--- config.mk ---
export PLATFORM = asap7
export DESIGN_NAME = sign_unit_seq
export DESIGN_NICKNAME = d
export VERILOG_FILES = /design/src/rtl/sign_unit_seq.sv
export SDC_FILE = /design/constraint.sdc
export NUM_CORES = 1
export LEC_CHECK = 0
export ABC_AREA = 1
export BUFFER_PORTS_ARGS = -buffer_cell BUFx2_ASAP7_75t_R
export CAP_MARGIN = 20
export CELL_PAD_IN_SITES_DETAIL_PLACEMENT = 0
export CELL_PAD_IN_SITES_GLOBAL_PLACEMENT = 1
export CORE_UTILIZATION = 45
export CORNER = TC
export DETAILED_ROUTE_END_ITERATION = 12
export PLACE_DENSITY_LB_ADDON = 0.1
export SLEW_MARGIN = 10
export SYNTH_ARGS = -nofsm -noshare
export SYNTH_HDL_FRONTEND = slang
export SYNTH_SLANG_ARGS = --single-unit
--- constraint.sdc ---
# times in ps, capacitances in fF
create_clock -name clk -period 315 [get_ports clk]
set_input_delay 63 -clock clk [delete_from_list [all_inputs] [get_ports clk]]
set_output_delay 63 -clock clk [all_outputs]
set_load 2 [all_outputs]
--- src/rtl/sign_unit_seq.sv ---
// sign_unit_seq: digit-serial sign unit (PASS / NEG / ABS / NABS).
// Processes a WIDTH-bit two's-complement operand DIGIT bits per clock,
// LSB first, so a result appears N = WIDTH/DIGIT edges after acceptance.
// Optional macro SIGN_UNIT_SAT_EN: saturate overflowing results to the
// maximum positive value instead of returning the wrapped value.
//
// Handshake: a transfer happens on a rising edge where valid and ready are
// both high; valid is never withdrawn before that edge, and nothing may be
// inferred from ready while valid is low. One operand in flight at a time.
module sign_unit_seq #(
  parameter int WIDTH = 16,
  parameter int DIGIT = 4
) (
  input  logic             clk,
  input  logic             rst,
  input  logic             in_valid,
  output logic             in_ready,
  input  logic [WIDTH-1:0] in_num,
  input  logic [1:0]       mode,
  output logic             out_valid,
  input  logic             out_ready,
  output logic [WIDTH-1:0] out_num,
  output logic             ovf,
  output logic             zero
);

  localparam int N  = WIDTH / DIGIT;
  localparam int CW = (N > 1) ? $clog2(N) : 1;

  localparam logic [1:0] MODE_PASS = 2'b00;
  localparam logic [1:0] MODE_NEG  = 2'b01;
  localparam logic [1:0] MODE_ABS  = 2'b10;
  localparam logic [1:0] MODE_NABS = 2'b11;

  typedef enum logic [1:0] {
    S_IDLE = 2'b00,
    S_BUSY = 2'b01,
    S_DONE = 2'b10
  } state_t;

  state_t           r_state;
  state_t           w_next_state;

  logic [WIDTH-1:0] r_shift;
  logic [CW-1:0]    r_cnt;
  logic             r_carry;
  logic             r_neg_en;
  logic             r_ovf_pend;
  logic [WIDTH-1:0] r_out_num;
  logic             r_ovf;
  logic             r_zero;

  logic             w_neg_en;
  logic             w_is_min;
  logic [DIGIT-1:0] w_slice;
  logic             w_cout;
  logic [WIDTH-1:0] w_shift_next;
  logic [WIDTH-1:0] w_result;
  logic             w_last;

  // Negate decision taken from the operand and mode presented at acceptance.
  always_comb begin
    w_neg_en = 1'b0;
    case (mode)
      MODE_PASS: w_neg_en = 1'b0;
      MODE_NEG:  w_neg_en = 1'b1;
      MODE_ABS:  w_neg_en = in_num[WIDTH-1];
      MODE_NABS: w_neg_en = ~in_num[WIDTH-1];
      default:   w_neg_en = 1'b0;
    endcase
  end

  assign w_is_min = (in_num == {1'b1, {(WIDTH-1){1'b0}}});
  assign w_last   = (r_cnt == CW'(N - 1));

  // One digit of conditional invert-and-increment; carry ripples across edges.
  assign {w_cout, w_slice} = {1'b0, r_shift[DIGIT-1:0] ^ {DIGIT{r_neg_en}}}
                             + {{DIGIT{1'b0}}, r_carry};

  generate
    if (N == 1) begin : g_single
      assign w_shift_next = w_slice;
    end else begin : g_multi
      assign w_shift_next = {w_slice, r_shift[WIDTH-1:DIGIT]};
    end
  endgenerate

`ifdef SIGN_UNIT_SAT_EN
  assign w_result = r_ovf_pend ? {1'b0, {(WIDTH-1){1'b1}}} : w_shift_next;
`else
  assign w_result = w_shift_next;
`endif

  // State register.
  always_ff @(posedge clk or posedge rst) begin
    if (rst) r_state <= S_IDLE;
    else     r_state <= w_next_state;
  end

  // Next-state logic.
  always_comb begin
    w_next_state = r_state;
    case (r_state)
      S_IDLE:  if (in_valid)  w_next_state = S_BUSY;
      S_BUSY:  if (w_last)    w_next_state = S_DONE;
      S_DONE:  if (out_ready) w_next_state = S_IDLE;
      default: w_next_state = S_IDLE;
    endcase
  end

  // Handshake outputs decoded from state; in_ready held low during reset.
  always_comb begin
    in_ready  = (r_state == S_IDLE) && !rst;
    out_valid = (r_state == S_DONE);
  end

  // Datapath: latch at acceptance, shift one digit per BUSY edge, capture result.
  always_ff @(posedge clk or posedge rst) begin
    if (rst) begin
      r_shift    <= '0;
      r_cnt      <= '0;
      r_carry    <= 1'b0;
      r_neg_en   <= 1'b0;
      r_ovf_pend <= 1'b0;
      r_out_num  <= '0;
      r_ovf      <= 1'b0;
      r_zero     <= 1'b0;
    end else begin
      case (r_state)
        S_IDLE: begin
          if (in_valid) begin
            r_shift    <= in_num;
            r_neg_en   <= w_neg_en;
            r_carry    <= w_neg_en;
            r_cnt      <= '0;
            // NABS of the most-negative value is representable, so no overflow.
            r_ovf_pend <= w_neg_en && w_is_min && (mode != MODE_NABS);
          end
        end
        S_BUSY: begin
          r_shift <= w_shift_next;
          r_carry <= w_cout;
          r_cnt   <= r_cnt + CW'(1);
          if (w_last) begin
            r_out_num <= w_result;
            r_ovf     <= r_ovf_pend;
            r_zero    <= (w_result == '0);
          end
        end
        default: ;
      endcase
    end
  end

  assign out_num = r_out_num;
  assign ovf     = r_ovf;
  assign zero    = r_zero;

endmodule
# Word-level counts from Yosys, hierarchy flattened
# Cells that the tools add are included.
# op_classes
add_sub_neg,2
eq_ne,11
n_mux,11
n_bitwise,2
reduce_logical,12
# ops
cell,n
$pmux W16 S2,1
$eq A16 B16 Y1 const B,1
$logic_not A16 Y1,1
$mux W16,1
$eq A2 B2 Y1 const B,4
$mux W2,4
$ne A2 B2 Y1 const B,3
$pmux W2 S3,1
$reduce_and A2 Y1,3
$add A4 B1 Y5,1
$eq A2 B1 Y1 const B,2
$logic_not A2 Y1,2
$pmux W1 S4,1
$pmux W2 S2,1
$xor A4 B4 Y4,1
$logic_and A1 B1 Y1,3
$reduce_and A3 Y1,1
$add A2 B1 Y2 const B,1
$ne A2 B1 Y1 const B,1
$pmux W1 S2,1
$reduce_bool A2 Y1,1
$logic_not A1 Y1,1
$mux W1,1
$not A1 Y1,1
# totals
regBits,41
input_bits,22
output_inout_bits,20
elab_cells,47

# Logic depth before layout (Yosys ltp)
# Gate-level depths: netlist of run 1.
# logic_depth
ltp_word,4
ltp_mapped,9

# Worst setup path after synthesis of run 1
# OpenSTA, ideal clock, no wires.
# synth_timing
path_kind,in2out
start,input rst
end,output in_ready
arrival_ps,250.0
slack_ps,2.0
stages,2
path_buffers,0
path_cell_list,INVx1 -> AND3x1
# synth_between
elab_chain_cells,2
# synth_lines
item,line,text
from (decl),15,"input logic rst,"
$logic_not A1 Y1 (no source line),-,
$logic_and A1 B1 Y1,113,in_ready = (r_state == S_IDLE) && !rst;
to (decl),17,"output logic in_ready,"
# No other way between the ends.

# Worst setup path in the final report of run 1
# layout_timing
start,register r_state[0]
end,register r_shift[12]
# layout_between
elab_chain_cells,3
# layout_lines
item,line,text
from (decl),41,state_t r_state;
from (signal assigned),97,else r_state <= w_next_state;
$eq A2 B1 Y1 or $logic_not A2 Y1 (tied branches),129,case (r_state)
$reduce_bool A2 Y1 (no source line) or $ne A2 B2 Y1 (tied branches),-,
$reduce_and A2 Y1 (no source line),-,
to (signal assigned),132,r_shift <= in_num;
to (signal assigned),141,r_shift <= w_shift_next;
to (decl),44,logic [WIDTH-1:0] r_shift;
# Parallel ways exist; a longest one is shown, timed or not.
# A chain may end at the register's enable or synchronous reset.

==> results.yml, run 1 <==
power_and_ir_drop:
  powerDensity_nw_per_um2: 23110
  p_sw_frac: 0.4562
  power_frac_comb: 0.569
  finalPower_mw: 0.9187
  clkPwrFrac: 0.093
  intPower_mw: 0.4996
  p_leak_nw: 23.35
  pwr-share-seq: 0.338
  ir_drop_uv: 5115
  p_switching_mw: 0.4191
run:
  cap_violations: 0
drt:
  via_count: 2313
  vias_per_cell: 6.055
  post_drt_wl_per_cell_um: 1.688
  dr.first_iter.drc_count: 35
  drc: 0
  antenna_left: 0
  drt-total-wl_um: 645
  firstDrtPassIters: 3
yosys:
  yosys.cell_count.top_type: "DFFASRHQNx1"
  ys_seq_area_frac: 0.4692
  synth_top_cell_area_share: 0.4692
  avgSynthCellArea_um2: 0.1398
  synthTopCellsByCount: "DFFASRHQNx1 (41), NOR2x1 (36), AO21x1 (35), INVx1 (34), NAND2x1 (22)"
  synthFlopType: "DFFASRHQNx1"
  yosysTopAreaCell: "DFFASRHQNx1"
  ys_warn_count: 1
  ys_ff_latch: 41
  synth-async-reset-ratio: 1.000
  postSynthCellCount: 237
  synth_cell_types: 28
  syn_area_um2: 33.13
  yosys-top-cells-area: "DFFASRHQNx1 (47%), NOR2x1 (9.5%), AO21x1 (9.2%)"
layout:
  area_growth_pct: 20.03
  nNetsFinal: 341
  multi_input_area_um2: 14.80
  drive_gt1_frac: 0.2313
  regArea_um2: 15.54
  fill_cells: 438
  diodes: 0
global_routing:
  use_m3: 0.1452
  grt_pass1_vias: 2138
  grt_usage: 0.07522
  grt_max_degree: 42
  grt_use_m4: 0.02848
  gr-total-overflow: 0
  grt_most_used_layer: "M2"
  grt_first_pass_wirelength_um: 1050
  use_m2: 0.1704
clocking:
  cts_setup_buffers: 0
  cts_root_buffer: "BUFx2"
  cts.clk_slew.worst_paths_ps: 40
  clock_sinks: 41
  cts_max_level: 2
  cts_hold_buffers: 0
  cts_buffer_depth: 2
  numCtsBuffers: 5
  clk_latency_ps: 56
  ctsResizeCount: 0
  cts_tree: "built"
sta:
  report.final.setup_viol: 0
  rsz0062_at_grt: "false"
  maxSlewHeadroom: 0.5932
  finalCritPeriodShare: 0.8985
  drv_slew: 0
  hold-worst-slack_ps: 29.18
  period_needed_ps: 283.0
  hold_viol: 0
  tightest_slew_ps: 130.2
  setup-tns-final_ps: 0
  max_freq_mhz: 3533
  fin_skew_ps: 4.968
floorplan:
  ios: 42
  dieArea_um2: 111.9
  initial_utilization: 0.4639
  num_rows: 31
  die_x_um: 10.58
  die_h_um: 10.58
  coreArea_um2: 71.41
worst_setup_path:
  cpPeakStageDelay_ps: 83
  worstPathMaxFanout: 27
  cp-end-kind: "flop"
  crit_slowest_cell: "DFFASRHQNx1"
  cp_cell_sequence: "INVx4 -> NAND2x2 -> BUFx3 -> INVx1 -> AO21x1 -> OAI21x1"
  critPathRequiredTime_ps: 351
  critPathTopFamily: "buffers and inverters"
  worst-path-buf-inv: 3
  start_kind: "flop"
  cp_data_arrival_time_ps: 319
  path_class: "reg -> reg"
min_path:
  hold_path.class: "in -> reg"
run_status:
  outcome: "finished clean"
place:
  io_buffer_count: 41
  hpwl_um: 488.4
  gp_congestion: 0.5435
-- worst paths after layout --
path,slack (ps),from,cells past startpoint,end
setup reg to reg,32,r_state[0],6,r_shift[12]
max in group asynchronous,227,rst,3,r_shift[0]
hold / removal,29,out_ready,3,r_state[1]
hold reg to reg,56,out_num[13],1,out_num[13]
min in group asynchronous,45,rst,3,out_num[14]
setup / recovery,32,r_state[0],6,r_shift[12]
-- final cells by class --
type                       instances  area share
sequential                        41      0.3909
multi-input combinational        147      0.3722
timing repair buffer              45     0.08397
tap                               62     0.04547
tie                               41     0.04510
inverter                          38     0.04437
clock buffer                       6     0.01430
clock inverter                     2    0.003667
-- state kept, by name, summed over array words and instances (netlist names) --
signal / count
r_ovf_pend: 1
zero: 1
r_cnt: 2
ovf: 1
r_shift: 16
r_carry: 1
r_state: 2
r_neg_en: 1
out_num: 16
-- cell usage in the layout (no fill, tap or decap), types with 2 or more instances in the layout --
| master | count |
|---|---|
| BUFx2 | 46 |
| DFFASRHQNx1 | 41 |
| TIEHIx1 | 41 |
| NOR2x1 | 36 |
| AO21x1 | 35 |
| INVx1 | 34 |
| NAND2x1 | 22 |
| AO32x1 | 12 |
| OAI21x1 | 8 |
| XOR2x2 | 6 |
| AOI21x1 | 6 |
| NAND3x1 | 4 |
| BUFx3 | 4 |
| INVx3 | 3 |
| AND2x2 | 3 |
| AND3x1 | 3 |
| OR4x1 | 3 |
| INVx2 | 2 |
| OA21x2 | 2 |
-- worst register-to-register path, stage delays in order, from the launching register on --
cell	delay (ps)
DFFASRHQNx1	83
INVx4	22
NAND2x2	15
BUFx3	47
INVx1	55
AO21x1	33
OAI21x1	9
-- cell families (layout without fill, tap and decap cells) --
group / after synthesis / after routing / synth area share
simple gates: 75 / 75 / 0.2121
compound gates: 66 / 66 / 0.2055
buf+inv: 48 / 91 / 0.08275
flops: 41 / 41 / 0.4692
xor+xnor: 6 / 6 / 0.02905
other cells: 1 / 41 / 0.001320
-- routing by layer --
layer  share of wire  routed length, µm  vias to the layer above
M3              0.47                300                      109
M4             0.087                 56                       23
M6                 0                  0                        0
M5             0.036                 23                        0
M1                 -                  -                      890
M2              0.41                264                     1291
M7                 0                  0                        -
-- power by group through the flow --
| stage | logic, mW | clock network [mW] | registers, mW |
|---|---|---|---|
| 2_1_floorplan | 0.462 | 0 | 0.305 |
| 3_3_place_gp | 0.525 | 0 | 0.316 |
| 3_5_place_dp | 0.526 | 0 | 0.316 |
| 4_1_cts | 0.527 | 0.0868 | 0.311 |
| 5_1_grt | 0.553 | 0.0907 | 0.316 |
| 6_report | 0.522 | 0.0859 | 0.310 |
-- through the flow --
stage / cells / util / worst slack, ps / cell area, µm²
final: 382 / 0.5568 / 31.98 / 39.76
after CTS: 382 / 0.5568 / 36.62 / 39.76
after global routing: 382 / 0.5568 / 22.28 / 39.76
after floorplan: 277 / - / 1.958 / 34.88
after global placement: 374 / 0.5468 / 40.93 / 39.05
after detailed placement: 374 / 0.5468 / 41.66 / 39.05
Note: power is estimated with default switching activity, not from simulation.
==> run 2, diff against run 1 <==
--- a/config.mk
+++ b/config.mk
@@ -13,7 +13,7 @@
 export CORE_UTILIZATION = 45
 export CORNER = TC
 export DETAILED_ROUTE_END_ITERATION = 12
-export PLACE_DENSITY_LB_ADDON = 0.1
+export PLACE_DENSITY = 0.88
 export SLEW_MARGIN = 10
 export SYNTH_ARGS = -nofsm -noshare
 export SYNTH_HDL_FRONTEND = slang
==> run 2 against run 1 <==
Via count fell by 0.95%; clock power fell by 10%; fmax rose by 3.4%; largest power group unchanged; highest routed layer unchanged; critical path type unchanged; sequential power barely moved; power fell by 0.78%.
==> results.yml, run 2 (synthesis gave the netlist of run 1 again) <==
clocking:
  clock_sinks: 41
  numCtsBuffers: 5
  cts_root_buffer: "BUFx2"
  cts_buffer_depth: 2
  cts_tree: "built"
  cts_setup_buffers: 0
  ctsResizeCount: 0
  clk_latency_ps: 57
  cts_max_level: 2
  cts_hold_buffers: 0
  cts.clk_slew.worst_paths_ps: 44
layout:
  nNetsFinal: 341
  area_growth_pct: 19.94
  drive_gt1_frac: 0.2313
  design_area_um2: 39.73
  final_common_cell: "BUFx2"
  diodes: 0
  mostFrequentLayoutCells: "BUFx2 (46), DFFASRHQNx1 (41), TIEHIx1 (41), NOR2x1 (36), AO21x1 (35)"
floorplan:
  initial_utilization: 0.4639
  coreArea_um2: 71.41
  num_rows: 31
  ios: 42
  die_x_um: 10.58
  dieArea_um2: 111.9
  die_h_um: 10.58
worst_setup_path:
  cp-startpoint: "r_state[0]"
  worstRegToRegCells: 6
  worstPathMaxFanout: 27
  r2r-end: "r_carry"
  cpPeakStageDelay_ps: 83
  critPathTopFamily: "buffers and inverters"
  path_class: "reg -> reg"
  worst-path-buf-inv: 3
  cp_data_arrival_time_ps: 311
  cp-end-kind: "flop"
  cp.depth: 6
  start_kind: "flop"
  critPathRequiredTime_ps: 352
  r2r_start: "r_state[0]"
  rrSetupSlack_ps: 41
  cp_cell_sequence: "INVx4 -> NAND2x2 -> BUFx3 -> INVx1 -> AO21x1 -> NAND2x1"
  critPathCapture: "r_carry"
  crit_slowest_cell: "DFFASRHQNx1"
place:
  place_area_um2: 39.10
  hpwl_um: 482.5
  gp_congestion: 0.5411
  place_ws_ps: 45.75
  io_buffer_count: 41
drt:
  post_drt_wl_per_cell_um: 1.628
  via_count: 2291
  wl_m3_um: 304
  vias_per_cell: 5.997
  dr.first_iter.drc_count: 92
  antenna_left: 0
  m4WireLength_um: 56
  drc: 0
  firstDrtPassIters: 3
  drt-m2-wl_um: 244
  drt-total-wl_um: 622
sta:
  report.final.setup_viol: 0
  setup-tns-final_ps: 0
  rsz0062_at_grt: "false"
  finalCritPeriodShare: 0.8688
  hold_viol: 0
  maxSlewHeadroom: 0.5974
  tightest_slew_ps: 128.8
  max_freq_mhz: 3654
  period_needed_ps: 273.7
  setup_slack_ps: 41.34
  drv_slew: 0
  fin_skew_ps: 6.490
global_routing:
  grt_max_degree: 42
  grt_usage: 0.07041
  gr-total-overflow: 0
  grt_pass1_vias: 2152
  grt_first_pass_wirelength_um: 1002
power_and_ir_drop:
  p_leak_nw: 23.31
  powerDensity_nw_per_um2: 22940
  ir_drop_uv: 5684
min_path:
  hold_path.class: "in -> reg"
run:
  cap_violations: 0
run_status:
  outcome: "finished clean"
## run 2: cell types whose count changed in the layout (fill, tap and decap cells not counted), sizes merged
| cell | delta |
|---|---|
| BUF | -1 |
| INV | +1 |
## run 2: layout make-up
cell class,instances,area [µm²]
clock buffers,5,0.3645
clock inverters,3,0.2624
multi-input cells,147,14.80
repair buffers,45,3.397
inverters,38,1.764
flip-flops and latches,41,15.54
fillers,404,31.68
tie cells,41,1.793
well taps,62,1.808
## run 2: per-stage QoR
step | instances | hold slack, ps | power [mW] | utilization
finish | 382 | 25.54 | 0.9115 | 0.5564
global route | 382 | 24.56 | 0.9483 | 0.5564
CTS | 382 | 25.71 | 0.9157 | 0.5564
detailed placement | 374 | 59.07 | 0.8412 | 0.5476
global placement | 374 | 59.03 | 0.8360 | 0.5476
floorplan | 277 | 56.27 | 0.7677 | -
## run 2: worst register-to-register path: stages, from the launching register on
cell and delay [ps]:
DFFASRHQNx1 83, INVx4 21, NAND2x2 16, BUFx3 50, INVx1 43, AO21x1 32, NAND2x1 11
## run 2: per-layer routing
metal	vias up	global-route usage	part of all wire
M1	890	-	-
M2	1261	0.1629	0.39
M3	116	0.1379	0.49
M4	24	0.02483	0.090
M5	0	0.01786	0.027
M6	0	0	0
M7	-	0	0
## run 2: worst min path at each step
stage,startpoint,to,slack [ps],cells after the start
final,out_ready,r_state[1],26,3
after global routing,out_ready,r_state[1],25,3
after CTS,out_ready,r_state[1],26,3
after detailed placement,out_num[13],out_num[13],59,1
after global placement,out_num[13],out_num[13],59,1
after floorplan,out_num[13],out_num[13],56,1
## run 2: report_power, final
group	total (mW)	internal [mW]	switching [mW]
Clock	0.0769	0.0212	0.0556
Combinational	0.524	0.222	0.303
Sequential	0.310	0.248	0.0627
